File: src/rtl/spy_chain_probe_ctrl_if.sv
// Bundle for spy_chain_probe_ctrl: the measurement-register handshake, the
// run results and the two chain taps (pathInput drive, pathResult return).
// When SPY_EDGE_SPLIT_EN is defined, the split per-edge error counters are added.
interface spy_chain_probe_ctrl_if #(
  parameter int TRIAL_W = 16,
  parameter int WAIT_W  = 8
);
  logic               start;
  logic               abort;
  logic [TRIAL_W-1:0] numTrials;
  logic [WAIT_W-1:0]  waitCycles;
  logic               pathInput;
  logic               pathResult;
  logic               busy;
  logic               done;
  logic [TRIAL_W-1:0] trialCount;
  logic [TRIAL_W-1:0] errCount;
`ifdef SPY_EDGE_SPLIT_EN
  logic [TRIAL_W-1:0] errRise;
  logic [TRIAL_W-1:0] errFall;

  modport master (
    output start, abort, numTrials, waitCycles, pathResult,
    input  pathInput, busy, done, trialCount, errCount, errRise, errFall
  );

  modport slave (
    input  start, abort, numTrials, waitCycles, pathResult,
    output pathInput, busy, done, trialCount, errCount, errRise, errFall
  );
`else
  modport master (
    output start, abort, numTrials, waitCycles, pathResult,
    input  pathInput, busy, done, trialCount, errCount
  );

  modport slave (
    input  start, abort, numTrials, waitCycles, pathResult,
    output pathInput, busy, done, trialCount, errCount
  );
`endif
endinterface

File: src/rtl/spy_chain_probe_ctrl.sv
// Trial sequencer for one spy delay chain: settle, launch an edge into the
// chain, wait a programmable number of clocks, capture and compare the chain
// output, and count late captures over a run of alternating-edge trials.
// Optional macro SPY_EDGE_SPLIT_EN adds separate rising/falling error counters.
module spy_chain_probe_ctrl #(
  parameter int TRIAL_W       = 16,
  parameter int WAIT_W        = 8,
  parameter int SETTLE_CYCLES = 16,
  parameter bit INVERTING     = 1'b0
) (
  input logic                  clk,
  input logic                  rst,
  spy_chain_probe_ctrl_if.slave bus
);

  localparam int SET_W = (SETTLE_CYCLES > 1) ? $clog2(SETTLE_CYCLES) : 1;
  localparam logic [SET_W-1:0] SETTLE_LAST = SET_W'(SETTLE_CYCLES - 1);

  localparam logic [2:0] ST_IDLE    = 3'd0;
  localparam logic [2:0] ST_SETTLE  = 3'd1;
  localparam logic [2:0] ST_LAUNCH  = 3'd2;
  localparam logic [2:0] ST_WAIT    = 3'd3;
  localparam logic [2:0] ST_CAPTURE = 3'd4;
  localparam logic [2:0] ST_CHECK   = 3'd5;
  localparam logic [2:0] ST_DONE    = 3'd6;

  logic [2:0]         state_q, state_d;
  logic               path_q, path_d;
  logic               busy_q, busy_d;
  logic               done_q, done_d;
  logic [TRIAL_W-1:0] trial_q, trial_d;
  logic [TRIAL_W-1:0] err_q, err_d;
  logic [TRIAL_W-1:0] num_q, num_d;
  logic [WAIT_W-1:0]  wait_q, wait_d;
  logic [WAIT_W-1:0]  wcnt_q, wcnt_d;
  logic [SET_W-1:0]   scnt_q, scnt_d;
  logic               exp_q, exp_d;
  logic               rise_q, rise_d;
  logic               cap_q, cap_d;
  logic [TRIAL_W-1:0] trial_inc;
`ifdef SPY_EDGE_SPLIT_EN
  logic [TRIAL_W-1:0] err_rise_q, err_rise_d;
  logic [TRIAL_W-1:0] err_fall_q, err_fall_d;
`endif

  assign trial_inc = trial_q + 1'b1;

  // Next-state logic; abort overrides every transition and freezes results.
  always_comb begin
    state_d = state_q;
    path_d  = path_q;
    busy_d  = busy_q;
    done_d  = 1'b0;
    trial_d = trial_q;
    err_d   = err_q;
    num_d   = num_q;
    wait_d  = wait_q;
    wcnt_d  = wcnt_q;
    scnt_d  = scnt_q;
    exp_d   = exp_q;
    rise_d  = rise_q;
    cap_d   = cap_q;
`ifdef SPY_EDGE_SPLIT_EN
    err_rise_d = err_rise_q;
    err_fall_d = err_fall_q;
`endif
    if (bus.abort) begin
      state_d = ST_IDLE;
      busy_d  = 1'b0;
    end else begin
      case (state_q)
        ST_IDLE: begin
          if (bus.start) begin
            num_d   = bus.numTrials;
            wait_d  = bus.waitCycles;
            trial_d = '0;
            err_d   = '0;
`ifdef SPY_EDGE_SPLIT_EN
            err_rise_d = '0;
            err_fall_d = '0;
`endif
            busy_d  = 1'b1;
            scnt_d  = '0;
            state_d = (bus.numTrials == '0) ? ST_DONE : ST_SETTLE;
          end
        end
        ST_SETTLE: begin
          if (scnt_q == SETTLE_LAST) begin
            scnt_d  = '0;
            state_d = ST_LAUNCH;
          end else begin
            scnt_d = scnt_q + 1'b1;
          end
        end
        ST_LAUNCH: begin
          // The edge leaves the flop here; the settled chain must show exp.
          path_d  = ~path_q;
          exp_d   = ~path_q ^ INVERTING;
          rise_d  = ~path_q;
          wcnt_d  = wait_q;
          state_d = (wait_q == '0) ? ST_CAPTURE : ST_WAIT;
        end
        ST_WAIT: begin
          wcnt_d = wcnt_q - 1'b1;
          if (wcnt_q == WAIT_W'(1)) begin
            state_d = ST_CAPTURE;
          end
        end
        ST_CAPTURE: begin
          cap_d   = bus.pathResult;
          state_d = ST_CHECK;
        end
        ST_CHECK: begin
          if (cap_q != exp_q) begin
            if (err_q != '1) err_d = err_q + 1'b1;
`ifdef SPY_EDGE_SPLIT_EN
            if (rise_q) begin
              if (err_rise_q != '1) err_rise_d = err_rise_q + 1'b1;
            end else begin
              if (err_fall_q != '1) err_fall_d = err_fall_q + 1'b1;
            end
`endif
          end
          trial_d = trial_inc;
          scnt_d  = '0;
          state_d = (trial_inc == num_q) ? ST_DONE : ST_SETTLE;
        end
        ST_DONE: begin
          done_d  = 1'b1;
          busy_d  = 1'b0;
          state_d = ST_IDLE;
        end
        default: begin
          busy_d  = 1'b0;
          state_d = ST_IDLE;
        end
      endcase
    end
  end

  // State and result registers with synchronous reset.
  always_ff @(posedge clk) begin
    if (rst) begin
      state_q <= ST_IDLE;
      path_q  <= 1'b0;
      busy_q  <= 1'b0;
      done_q  <= 1'b0;
      trial_q <= '0;
      err_q   <= '0;
      num_q   <= '0;
      wait_q  <= '0;
      wcnt_q  <= '0;
      scnt_q  <= '0;
      exp_q   <= 1'b0;
      rise_q  <= 1'b0;
      cap_q   <= 1'b0;
`ifdef SPY_EDGE_SPLIT_EN
      err_rise_q <= '0;
      err_fall_q <= '0;
`endif
    end else begin
      state_q <= state_d;
      path_q  <= path_d;
      busy_q  <= busy_d;
      done_q  <= done_d;
      trial_q <= trial_d;
      err_q   <= err_d;
      num_q   <= num_d;
      wait_q  <= wait_d;
      wcnt_q  <= wcnt_d;
      scnt_q  <= scnt_d;
      exp_q   <= exp_d;
      rise_q  <= rise_d;
      cap_q   <= cap_d;
`ifdef SPY_EDGE_SPLIT_EN
      err_rise_q <= err_rise_d;
      err_fall_q <= err_fall_d;
`endif
    end
  end

  assign bus.pathInput  = path_q;
  assign bus.busy       = busy_q;
  assign bus.done       = done_q;
  assign bus.trialCount = trial_q;
  assign bus.errCount   = err_q;
`ifdef SPY_EDGE_SPLIT_EN
  assign bus.errRise    = err_rise_q;
  assign bus.errFall    = err_fall_q;
`endif

endmodule

File: src/flat_wrapper.sv
// flat-port wrapper written by rule: the top's interface ports become plain ports
module spy_chain_probe_ctrl_flat 
#(
  parameter int TRIAL_W       = 16,
  parameter int WAIT_W        = 8,
  parameter int SETTLE_CYCLES = 16,
  parameter bit INVERTING     = 1'b0
)
  (clk, rst, bus_start, bus_abort, bus_numTrials, bus_waitCycles, bus_pathResult, bus_pathInput, bus_busy, bus_done, bus_trialCount, bus_errCount);
  spy_chain_probe_ctrl_if #(.TRIAL_W(TRIAL_W), .WAIT_W(WAIT_W)) bus_i ();
  input logic clk;
  input logic rst;
  input wire logic [$bits(bus_i.start)-1:0] bus_start;
  input wire logic [$bits(bus_i.abort)-1:0] bus_abort;
  input wire logic [$bits(bus_i.numTrials)-1:0] bus_numTrials;
  input wire logic [$bits(bus_i.waitCycles)-1:0] bus_waitCycles;
  input wire logic [$bits(bus_i.pathResult)-1:0] bus_pathResult;
  output wire logic [$bits(bus_i.pathInput)-1:0] bus_pathInput;
  output wire logic [$bits(bus_i.busy)-1:0] bus_busy;
  output wire logic [$bits(bus_i.done)-1:0] bus_done;
  output wire logic [$bits(bus_i.trialCount)-1:0] bus_trialCount;
  output wire logic [$bits(bus_i.errCount)-1:0] bus_errCount;
  assign bus_i.start = bus_start;
  assign bus_i.abort = bus_abort;
  assign bus_i.numTrials = bus_numTrials;
  assign bus_i.waitCycles = bus_waitCycles;
  assign bus_i.pathResult = bus_pathResult;
  assign bus_pathInput = bus_i.pathInput;
  assign bus_busy = bus_i.busy;
  assign bus_done = bus_i.done;
  assign bus_trialCount = bus_i.trialCount;
  assign bus_errCount = bus_i.errCount;
  spy_chain_probe_ctrl #(.TRIAL_W(TRIAL_W), .WAIT_W(WAIT_W), .SETTLE_CYCLES(SETTLE_CYCLES), .INVERTING(INVERTING)) u_core (.clk(clk), .rst(rst), .bus(bus_i));
endmodule
File: config.mk
export PLATFORM = ihp-sg13g2
export DESIGN_NAME = spy_chain_probe_ctrl_flat
export DESIGN_NICKNAME = d
export VERILOG_FILES = /design/src/rtl/spy_chain_probe_ctrl_if.sv /design/src/rtl/spy_chain_probe_ctrl.sv /design/src/flat_wrapper.sv
export SDC_FILE = /design/constraint.sdc
export NUM_CORES = 1
export LEC_CHECK = 0
export ABC_AREA = 1
export BUFFER_PORTS_ARGS = -buffer_cell sg13g2_buf_1
export CAP_MARGIN = 20
export CORE_MARGIN = 22
export CORE_UTILIZATION = 55
export DETAILED_ROUTE_END_ITERATION = 10
export PLACE_DENSITY = 0.78
export SYNTH_ARGS = -nofsm -noshare
export SYNTH_HDL_FRONTEND = slang
export SYNTH_SLANG_ARGS = --single-unit
File: constraint.sdc
create_clock -name clk -period 1.9 [get_ports clk]
set_input_delay 0.095 -clock clk [delete_from_list [all_inputs] [get_ports clk]]
set_output_delay 0.095 -clock clk [all_outputs]
set_load 0.01 [all_outputs]
==> results of run 1 <==
==> worst min-delay path: cells and delay by family <==
family | cells | cell delay (ns)
AO/OA/AOI/OAI | 2 | 0.14
buffers and inverters | 1 | 0.08
==> metal layers <==
metal,track usage [%],vias up
Metal3,12.3,170
Metal5,0,-
Metal1,-,2284
Metal4,0.175,0
Metal2,21.5,1974
==> logic make-up after synthesis <==
| logic type | Yosys count | synth area share, % |
|---|---|---|
| AND/OR/NAND/NOR | 216 | 24.0 |
| AO/OA/AOI/OAI | 134 | 16.5 |
| buffers and inverters | 114 | 9.35 |
| flip-flops | 75 | 47.8 |
| XOR/XNOR | 12 | 2.27 |
| other | 1 | 0.0944 |
==> cell type report <==
cell class                      instances  area, sq um
Fill cell                             630         3670
Multi-Input combinational cell        362         3430
Timing Repair Buffer                  174         1590
Sequential cell                        75         3680
Inverter                               91          504
Clock buffer                           17          392
Clock inverter                          5         27.2
Tie cell                               75          544
==> repair_timing <==
item / in CTS / in global routing
pin swaps: 1 / 23
gates resized for setup: 6 / 46
setup endpoints to repair: 11 / 19
setup buffers: 5 / 46
hold buffers: 25 / 1
hold endpoints to repair: 26 / 1
cloned: 0 / 0
==> flip-flops by register name, indices dropped and copies added, names as in the netlist <==
signal / count
u_core.state_q: 3
u_core.bus.done: 1
u_core.bus.pathInput: 1
u_core.wcnt_q: 8
u_core.bus.trialCount: 16
u_core.wait_q: 8
u_core.num_q: 16
u_core.bus.busy: 1
u_core.scnt_q: 4
u_core.cap_q: 1
u_core.bus.errCount: 16
==> cell usage in the layout, fill, tap and decap left out, types with 12 or more instances in the layout <==
master / instances
inv_1: 93
a22oi_1: 12
a21oi_1: 54
buf_8: 20
dlygate4sd3_1: 26
tiehi: 75
nand2_1: 64
dfrbpq_1: 71
nor2_1: 42
nor3_1: 13
nand2_2: 19
nand3_1: 25
a21oi_2: 12
buf_1: 135
o21ai_1: 49
==> synthesized netlist by cell type, drive strengths merged, types with 11 or more instances <==
cell    instances
inv            91
nand2          83
dfrbpq         75
a21oi          66
nor2           50
o21ai          49
nand3          25
buf            23
nor3           22
a22oi          12
nor2b          11
==> metrics by stage <==
step	cell area, sq um	setup WS (ns)	total power (uW)	hold WS, ns
after floorplan	8220	0.140	2460	0.194
after global placement	8760	0.0846	2540	0.255
after detailed placement	8760	-0.0590	2540	0.261
after CTS	9640	0.0163	3640	0.00195
after global routing	10200	-0.263	3790	0.00846
final	10200	-0.106	3660	0.0147
==> power by group through the flow <==
stage / combinational, uW / sequential [uW] / clock, uW
after floorplan: 184 / 2270 / 0
after global placement: 259 / 2280 / 0
after detailed placement: 265 / 2280 / 0
after CTS: 303 / 2260 / 1080
after global routing: 378 / 2260 / 1150
final: 338 / 2260 / 1060
==> path summary, 6_finish.rpt <==
check / to / slack [ns]
worst min-delay path: u_core.state_q[0] / 0.01
worst max-delay path: u_core.bus.errCount[15] / -0.11
worst max register to register: u_core.bus.errCount[15] / -0.11
worst min register to register: u_core.cap_q / 0.30
==> out/metrics.yaml, run 1 <==
run_status: "finished, violations left"
violated_checks: "max-fanout violations, negative setup slack"
timing.rr.start: "u_core.bus.errCount[0]"
wl_per_cell_um: 20.9
io-pin-count: 64
crit_cells: 22
clock_path_buffers: 2
overflow: 0
worstSetupStartpoint: "u_core.bus.errCount[0]"
detail_route.wirelength_um: 16700
rsz_0062_raised_after_global_routing: "true"
seq_power_share_pct: 61.7
pins_over_their_fanout_limit: 1
dr_drc_count: 0
finalCoreUtilization_pct: 73.5
critical_path.n_buffers_inverters: 6
floorplan.die.height_um: 162
drtPass1Iterations: 5
worstSetupStartpointType: "flop"
timing.fmax_mhz: 499
final.min_clock_period_ns: 2.01
n_antenna_cell: 0
holdCritStartpoint: "bus_start"
first_iter_violations: 249
powerDensity_nw_per_um2: 360
areaGrowthSynthToFinish_pct: 32.2
place.gp.congestion: 0.492
post-place-cells: 707
dr_total_vias: 4428
ff2ff_path_depth: 22
ctsHtreeMaxLevel: 4
maxUsedRoutingLayer: "Metal4"
cp-end-kind: "flop"
port_buffers: 63
p_sw_share_pct: 17.9
total_of_flip_flops_plus_latches_after_synthesis: 75
cell_type_group_with_the_largest_total_delay_on_the_critical_path: "simple AND/OR/NAND/NOR gates"
yosysUniqueCellTypes: 27
die_area_sq_um: 26300
tritoncts_buffer_count: 17
worstPathRequired_ns: 2.10
worstPathCellList: "nand2_2, nor2_2, nand2_2, nor2_2, nand2_2, nor2_2, nand2_2, nor2_2, nand2_2, nor2_2, nand2_2, nor2b_2, nand2_2, nor2b_2, buf_1, buf_1, buf_1, buf_1, buf_1, buf_2, a21oi_2, nor3_2"
timing.critical_path.arrival_ns: 2.20
yosysSeqAreaShare_pct: 47.8
hold_violations: 0
most_numerous_cell_on_the_critical_path: "nand2_2"
cpMaxStageDelayCell: "dfrbpq_2"
tightest_slew_ns: 0.329
vias_per_cell: 5.54
timing.critical_path.fanout_max: 3
drt.antenna.violating_nets: 0
drv_cap: 0
combined_area_of_all_synthesized_cells_sq_um: 7690
ys.flop_type: "dfrbpq_1"
vdd_drop_max_mv: 6.12
finish.net_count: 825
yosys_warnings: 1
placementRows: 31
worst_path_largest_cell_delay_ns: 0.20
metal3WireLength_um: 6850
fin_ws_ns: -0.106
layout_worst_path_cycle_share_pct: 106
n_tap_cell: 0
drt-metal2-wl_um: 8860
clk_pin_slew_worst_paths_ns: 0.03
fin_skew_ns: 0.00321
gate_count_post_synth: 552
post-synth-top-area-fraction_pct: 47.8
detailed_place_hpwl_um: 11900
initial_antenna_violation_count: 0
clock_sink_count: 75
via_count_of_the_first_global_routing_pass: 4080
slew_violations: 0
starting_density_pct: 55.6
cts_root_buffer: "buf_4"
cell_type_contributing_the_most_total_cell_area_after_synthesis: "dfrbpq_1"
final-instance-count-excl-fill: 799
kind_of_path_behind_the_tightest_hold_check: "input port to flop"
syn-mean-instance-area_sq_um: 13.9
dr_wl_metal4_um: 970
power.switching_uw: 655
max_slew_headroom_pct: 86.9
drive_above_1_share_pct: 11.0
core_area_sq_um: 13800
clockPowerShare_pct: 29.1
yosys-top-cells-area: "dfrbpq_1 48%, a21oi_1 7.8%, nand2_1 6.8%"
die_x_um: 162
internal-power_uw: 3010
path_class: "flop to flop"
total_leakage_power_uw: 0.290
clk-insertion-delay-late_ns: 0.33
setup_viol: 15
cts_tree: "done"
tns_ns: -0.878
first_pass_grt_wire_length_um: 24900
comb_power_share_pct: 9.2
maximum_number_of_pins_on_one_net_before_global_route_repair: 17
global_route.usage.total_pct: 8.22
hold_depth: 3
No activity file was read; power rests on OpenSTA's default activity.
==> run 2: changes to the inputs <==
--- a/config.mk
+++ b/config.mk
@@ -9,9 +9,10 @@
 export BUFFER_PORTS_ARGS = -buffer_cell sg13g2_buf_1
 export CAP_MARGIN = 20
 export CORE_MARGIN = 22
-export CORE_UTILIZATION = 55
+export CORE_UTILIZATION = 53
 export DETAILED_ROUTE_END_ITERATION = 10
-export PLACE_DENSITY = 0.78
+export PLACE_DENSITY = 0.76
+export SETUP_SLACK_MARGIN = 0.15
 export SYNTH_ARGS = -nofsm -noshare
 export SYNTH_HDL_FRONTEND = slang
 export SYNTH_SLANG_ARGS = --single-unit
==> constraint.sdc (replaced) <==
create_clock -name clk -period 2.2 [get_ports clk]
set_input_delay 0.11 -clock clk [delete_from_list [all_inputs] [get_ports clk]]
set_output_delay 0.11 -clock clk [all_outputs]
set_load 0.01 [all_outputs]
==> run 2 against run 1 <==
Via count is 1.7% lower. Combinational power is 20% lower. Largest power group unchanged. Power decreased by 14%. The run ends with max-fanout violations unresolved. Critical endpoint is now u_core.bus.errCount[11].
==> out/metrics.yaml, run 2 (synthesized netlist as in run 1, its figures left out) <==
run_status: "finished, violations left"
violated_checks: "max-fanout violations"
drive_above_1_share_pct: 7.13  # -3.9 points
clk-insertion-delay-late_ns: 0.34  # about the same
vias_per_cell: 5.55  # about the same
maximum_number_of_pins_on_one_net_before_global_route_repair: 17  # unchanged
power.switching_uw: 560  # -15%
worst_r2r_endpoint: "u_core.bus.errCount[11]"
n_tap_cell: 0  # unchanged
slew_violations: 0  # unchanged
timing.critical_path.fanout_max: 4  # +1
initial_antenna_violation_count: 0  # unchanged
layout.area.seq_sq_um: 3690  # +0.15%
worstSetupStartpointType: "flop"
hold-path-endpoint: "u_core.bus.busy"
final_common_cell: "buf_1"
post-place-cells: 692  # -2.1%
port_buffers: 63  # unchanged
holdCritStartpoint: "bus_start"
detailed_place_hpwl_um: 11600  # -2.1%
kind_of_path_behind_the_tightest_hold_check: "input port to flop"
via_count_of_the_first_global_routing_pass: 4082  # +0.049%
rsz_0062_raised_after_global_routing: "true"
tritoncts_buffer_count: 17  # unchanged
dp_slack_ns: 0.146  # +0.205 ns
reg2reg_setup_slack_ns: 0.14  # +0.25 ns
fin_skew_ns: 0.00491  # +0.00170 ns
hold_depth: 3  # unchanged
pins_over_their_fanout_limit: 1  # unchanged
global_route.usage.total_pct: 8.20  # -0.018 points
drt.antenna.violating_nets: 0  # unchanged
ctsHtreeMaxLevel: 4  # unchanged
cell_type_group_with_the_largest_total_delay_on_the_critical_path: "simple AND/OR/NAND/NOR gates"
cpMaxStageDelayCell: "dfrbpq_2"
worstPathRequired_ns: 2.40  # +0.30 ns
die_x_um: 164  # +1.4%
hold_violations: 0  # unchanged
setup_viol: 0  # -15
first_iter_violations: 319  # +28%
worstPathCellList: "nand2_2, nor2_2, nand2_2, nor2_2, nand2_2, nor2_2, nand2_2, nor2_2, nand2_2, nor2_2, buf_1, buf_1, buf_1, buf_1, buf_1, buf_1, buf_1, buf_1, buf_1, buf_1, a21oi_1, nor3_1"
detail_route.wirelength_um: 16300  # -2.3%
clockPowerShare_pct: 29.4  # +0.3 points
placementRows: 31  # unchanged
clock_sink_count: 75  # unchanged
comb_power_share_pct: 8.6  # -0.6 points
seq_power_share_pct: 62.0  # +0.3 points
ff2ff_path_depth: 22  # unchanged
drv_cap: 0  # unchanged
starting_density_pct: 54.7  # -0.89 points
drtPass1Iterations: 4  # -1
cts_root_buffer: "buf_4"
worst_path_largest_cell_delay_ns: 0.20  # about the same
powerDensity_nw_per_um2: 319  # -11%
timing.rr.start: "u_core.bus.errCount[1]"
multi_input_area_sq_um: 3300  # -3.8%
internal-power_uw: 2590  # -14%
final-instance-count-excl-fill: 785  # -1.8%
critical_path.n_buffers_inverters: 10  # +4
p_sw_share_pct: 17.8  # -0.089 points
vdd_drop_max_mv: 5.48  # -10%
final.min_clock_period_ns: 2.06  # +0.0544 ns
dr_total_vias: 4354  # -1.7%
fin_ws_ns: 0.140  # +0.246 ns
first_pass_grt_wire_length_um: 25100  # +0.90%
clock_path_buffers: 2  # unchanged
n_antenna_cell: 0  # unchanged
overflow: 0  # unchanged
max_slew_headroom_pct: 88.8  # +1.9 points
floorplan.die.height_um: 164  # +1.4%
finish.net_count: 811  # -1.7%
core_area_sq_um: 14100  # +1.6%
timing.fmax_mhz: 485  # -2.6%
fillers: 685  # +8.7%
layout_common_cells: "131 x buf_1, 95 x inv_1, 75 x tiehi"
most_numerous_cell_on_the_critical_path: "buf_1"
tightest_slew_ns: 0.282  # -0.0471 ns
die_area_sq_um: 27000  # +2.7%
path_class: "flop to flop"
io-pin-count: 64  # unchanged
dr_drc_count: 0  # unchanged
clk_pin_slew_worst_paths_ns: 0.04  # about the same
timing.critical_path.arrival_ns: 2.26  # +0.06 ns
cts_tree: "done"
cp-end-kind: "flop"
total_leakage_power_uw: 0.313  # +8.1%
place.gp.congestion: 0.508  # +3.3%
layout_worst_path_cycle_share_pct: 93.6  # -12 points
areaGrowthSynthToFinish_pct: 28.3
wl_per_cell_um: 20.8  # -0.53%
run 2: cell count changes in the layout (fill, tap and decap cells not counted), sizes merged:
| cell | change |
|---|---|
| buf | -12 |
| dlygate4sd3 | -2 |
run 2: routing by layer:
metal / track usage (%) / wire length (um) / up-vias
Metal1: - / - / 2253
Metal2: 21.8 / 8700 / 1943
Metal3: 12.2 / 6790 / 158
Metal4: 0.0344 / 810 / 0
Metal5: 0 / 0 / -
run 2: timing repair:
action	CTS	global route
hold endpoints to repair	22	2
resized for setup	0	18
setup endpoints to repair	3	18
hold buffers	22	2
pin swaps	0	15
setup buffers	1	46
gates cloned	0	0
run 2: through the flow:
stage | total power (uW) | area [sq um] | utilization (%) | hold WS, ns | TNS [ns]
after floorplan | 2120 | 8220 | - | 0.209 | 0
final | 3150 | 9860 | 70.1 | 0.0176 | 0
after detailed placement | 2190 | 8650 | 61.5 | 0.272 | 0
after CTS | 3140 | 9430 | 67.1 | 0.00269 | 0
after global placement | 2190 | 8650 | 61.5 | 0.270 | 0
after global routing | 3250 | 9860 | 70.1 | 0.00791 | -0.0390
run 2: how the worst max path moves through the flow:
stage	start	to	slack, ns	cells past startpoint
3_3_place_gp	u_core.bus.trialCount[0]	u_core.state_q[1]	0.23	14
4_1_cts	u_core.bus.trialCount[0]	u_core.state_q[1]	0.19	14
6_report	u_core.bus.errCount[1]	u_core.bus.errCount[11]	0.14	22
2_1_floorplan	u_core.bus.trialCount[0]	u_core.state_q[1]	0.44	13
3_5_place_dp	u_core.bus.trialCount[0]	u_core.state_q[1]	0.15	14
5_1_grt	u_core.bus.errCount[1]	u_core.bus.errCount[11]	-0.04	22
run 2: power groups by stage:
stage / Combinational [uW] / Sequential [uW] / Clock [uW]
floorplan: 159 / 1960 / 0
global placement: 218 / 1970 / 0
detailed placement: 224 / 1970 / 0
CTS: 249 / 1950 / 942
global route: 306 / 1960 / 992
finish: 270 / 1950 / 924
run 2: final cells by class:
cell class / instances / share of cell area, %
Sequential cell: 75 / 37.4
Tie cell: 75 / 5.52
Multi-Input combinational cell: 362 / 33.5
Inverter: 91 / 5.08
Clock buffer: 17 / 3.97
Timing Repair Buffer: 160 / 14.3
Clock inverter: 5 / 0.276
run 2: worst register-to-register path, stage delays in order (launching register included):
cell,delay (ns)
dfrbpq_2,0.20
nand2_2,0.07
nor2_2,0.08
nand2_2,0.08
nor2_2,0.10
nand2_2,0.08
nor2_2,0.08
nand2_2,0.08
nor2_2,0.08
nand2_2,0.07
nor2_2,0.09
buf_1,0.09
buf_1,0.06
buf_1,0.07
buf_1,0.07
buf_1,0.07
buf_1,0.06
buf_1,0.07
buf_1,0.08
buf_1,0.08
buf_1,0.07
a21oi_1,0.06
nor3_1,0.11
==> run 3: changes to the inputs <==
--- a/config.mk
+++ b/config.mk
@@ -11,7 +11,9 @@
 export CORE_MARGIN = 22
 export CORE_UTILIZATION = 53
 export DETAILED_ROUTE_END_ITERATION = 10
+export MAX_ROUTING_LAYER = Metal4
 export PLACE_DENSITY = 0.76
+export RECOVER_POWER = 25
 export SETUP_SLACK_MARGIN = 0.15
 export SYNTH_ARGS = -nofsm -noshare
 export SYNTH_HDL_FRONTEND = slang
==> run 3 against run 2 <==
The run still ends with max-fanout violations unresolved. Largest cell class unchanged. Count of clock-buffer cells in the layout did not move. Power barely moved. First-iteration DRC count fell by 3.8%. Sequential cell count did not move.
==> out/metrics.yaml, run 3 (synthesized netlist as in run 1, its figures left out) <==
most_numerous_cell_on_the_critical_path: "buf_1"
dp_slack_ns: 0.146  # unchanged
timing.fmax_mhz: 483  # -0.49%
timing.critical_path.arrival_ns: 2.27  # about the same
drt-metal2-wl_um: 8770  # +0.77%
n_antenna_cell: 0  # unchanged
p_total_uw: 3150  # about the same
final.min_clock_period_ns: 2.07  # +0.0101 ns
cp-end-kind: "flop"
final_common_cell: "buf_1"
drt.antenna.violating_nets: 0  # unchanged
path_class: "flop to flop"
dr_total_vias: 4365  # +0.25%
timing.rr.start: "u_core.bus.errCount[1]"
starting_density_pct: 54.7  # unchanged
tightest_slew_ns: 0.287  # +0.00568 ns
vdd_drop_max_mv: 5.47  # -0.23%
hold_violations: 0  # unchanged
maximum_number_of_pins_on_one_net_before_global_route_repair: 17  # unchanged
run_status: "finished, violations left"
finish.net_count: 813  # +0.25%
clock_sink_count: 75  # unchanged
vias_per_cell: 5.55  # about the same
rsz_0062_raised_after_global_routing: "true"
layout_worst_path_cycle_share_pct: 94.1  # +0.46 points
ff2ff_path_depth: 22  # unchanged
n_tap_cell: 0  # unchanged
pins_over_their_fanout_limit: 1  # unchanged
setup_viol: 0  # unchanged
clock_path_buffers: 2  # unchanged
layout_common_cells: "134 x buf_1, 95 x inv_1, 75 x tiehi"
overflow: 0  # unchanged
internal-power_uw: 2580  # about the same
tns_ns: 0  # unchanged
worstSetupStartpoint: "u_core.bus.errCount[1]"
first_iter_violations: 307  # -3.8%
global_route.usage.total_pct: 11.4  # +3.2 points
cts_tree: "done"
worstSetupStartpointType: "flop"
drv_cap: 0  # unchanged
fin_skew_ns: 0.00383  # -0.00108 ns
ctsHtreeMaxLevel: 4  # unchanged
dr_wl_metal4_um: 818  # +0.99%
reg2reg_setup_slack_ns: 0.13  # about the same
die_x_um: 164  # unchanged
drtPass1Iterations: 4  # unchanged
comb_power_share_pct: 8.6  # about the same
place.gp.congestion: 0.628  # +24%
tritoncts_buffer_count: 17  # unchanged
max_slew_headroom_pct: 88.5  # -0.23 points
dr_drc_count: 0  # unchanged
first_pass_grt_wire_length_um: 25200  # +0.11%
seq_power_share_pct: 62.0  # about the same
port_buffers: 63  # unchanged
final_cell_area_sq_um: 9870  # +0.11%
cpMaxStageDelayCell: "dfrbpq_2"
total_leakage_power_uw: 0.313  # about the same
power.switching_uw: 561  # +0.15%
clockPowerShare_pct: 29.4  # about the same
violated_checks: "max-fanout violations"
maxUsedRoutingLayer: "Metal4"
areaGrowthSynthToFinish_pct: 28.4
cts_root_buffer: "buf_4"
clk_pin_slew_worst_paths_ns: 0.03  # about the same
floorplan.die.height_um: 164  # unchanged
core_area_sq_um: 14100  # unchanged
clk-insertion-delay-late_ns: 0.33  # about the same
worstPathCellList: "nand2_2, nor2_2, nand2_2, nor2_2, nand2_2, nor2_2, nand2_2, nor2_2, nand2_2, nor2_2, buf_1, buf_1, buf_1, buf_1, buf_1, buf_1, buf_1, buf_1, buf_1, buf_1, a21oi_1, nor3_1"
slew_violations: 0  # unchanged
worst_path_largest_cell_delay_ns: 0.20  # about the same
die_area_sq_um: 27000  # unchanged
drive_above_1_share_pct: 6.99  # -0.15 points
post_dp_cell_area_sq_um: 8650  # unchanged
fin_ws_ns: 0.130  # -0.0101 ns
p_sw_share_pct: 17.8  # +0.029 points
worst_r2r_endpoint: "u_core.bus.errCount[11]"
timing.critical_path.fanout_max: 4  # unchanged
initial_antenna_violation_count: 0  # unchanged
detailed_place_hpwl_um: 11600  # unchanged
worstPathRequired_ns: 2.40  # about the same
powerDensity_nw_per_um2: 319  # -0.12%
wl_per_cell_um: 20.8  # +0.39%
detail_route.wirelength_um: 16400  # +0.64%
via_count_of_the_first_global_routing_pass: 4121  # +0.96%
io-pin-count: 64  # unchanged
placementRows: 31  # unchanged
kind_of_path_behind_the_tightest_hold_check: "input port to flop"
timing.critical_path.to: "u_core.bus.errCount[11]"
metal3WireLength_um: 6820  # +0.44%
## run 3: cell count changes in the layout (fill, tap and decap cells not counted), sizes merged
cell / delta
buf: +3
dlygate4sd3: -1
## run 3: layout make-up
cell class	instances	area, sq um
Clock buffer	17	392
Clock inverter	5	27.2
Fill cell	679	4190
Inverter	91	501
Multi-Input combinational cell	362	3310
Sequential cell	75	3680
Tie cell	75	544
Timing Repair Buffer	162	1410
## run 3: worst min-delay path by stage
stage                            startpoint                to  slack [ns]  depth (start not counted)
after floorplan            bus_numTrials[6]   u_core.num_q[6]        0.21                          2
after global placement    bus_waitCycles[7]  u_core.wait_q[7]        0.27                          3
after detailed placement  bus_waitCycles[0]  u_core.wait_q[0]        0.27                          3
after CTS                  bus_numTrials[5]   u_core.num_q[5]       0.003                          3
after global routing      bus_numTrials[14]  u_core.num_q[14]       0.004                          3
final                     bus_numTrials[14]  u_core.num_q[14]        0.03                          3
## run 3: power by group through the flow
stage | registers, uW | clock network, uW | logic, uW
4_1_cts | 1950 | 942 | 249
5_1_grt | 1960 | 990 | 306
3_5_place_dp | 1970 | 0 | 224
3_3_place_gp | 1970 | 0 | 218
6_report | 1950 | 925 | 270
2_1_floorplan | 1960 | 0 | 159
## run 3: metrics by stage
stage	hold WS, ns	utilization (%)	cells
global placement	0.270	61.5	692
CTS	0.00269	67.1	737
global route	0.00389	70.2	787
detailed placement	0.272	61.5	692
finish	0.0269	70.2	787
floorplan	0.209	-	626
## run 3: worst max-delay path: cells and delay by family (launching register included)
family,cells,cell delay [ns]
buffers and inverters,10,0.72
AOI/OAI and AO/OA,1,0.06
DFF,1,0.20
and+or+nand+nor,11,0.92
## run 3: layer usage
metal | vias up | GRT usage (%)
Metal1 | 2256 | -
Metal2 | 1957 | 21.9
Metal3 | 152 | 12.0
Metal4 | 0 | 0.0344
Metal5 | - | -
## run 3: repair_timing
item | in CTS | in global routing
hold endpoints to repair | 22 | 1
setup buffers | 1 | 49
hold buffers | 22 | 1
resized for setup | 0 | 20
pin swaps | 0 | 16
endpoints found under the setup margin | 3 | 18
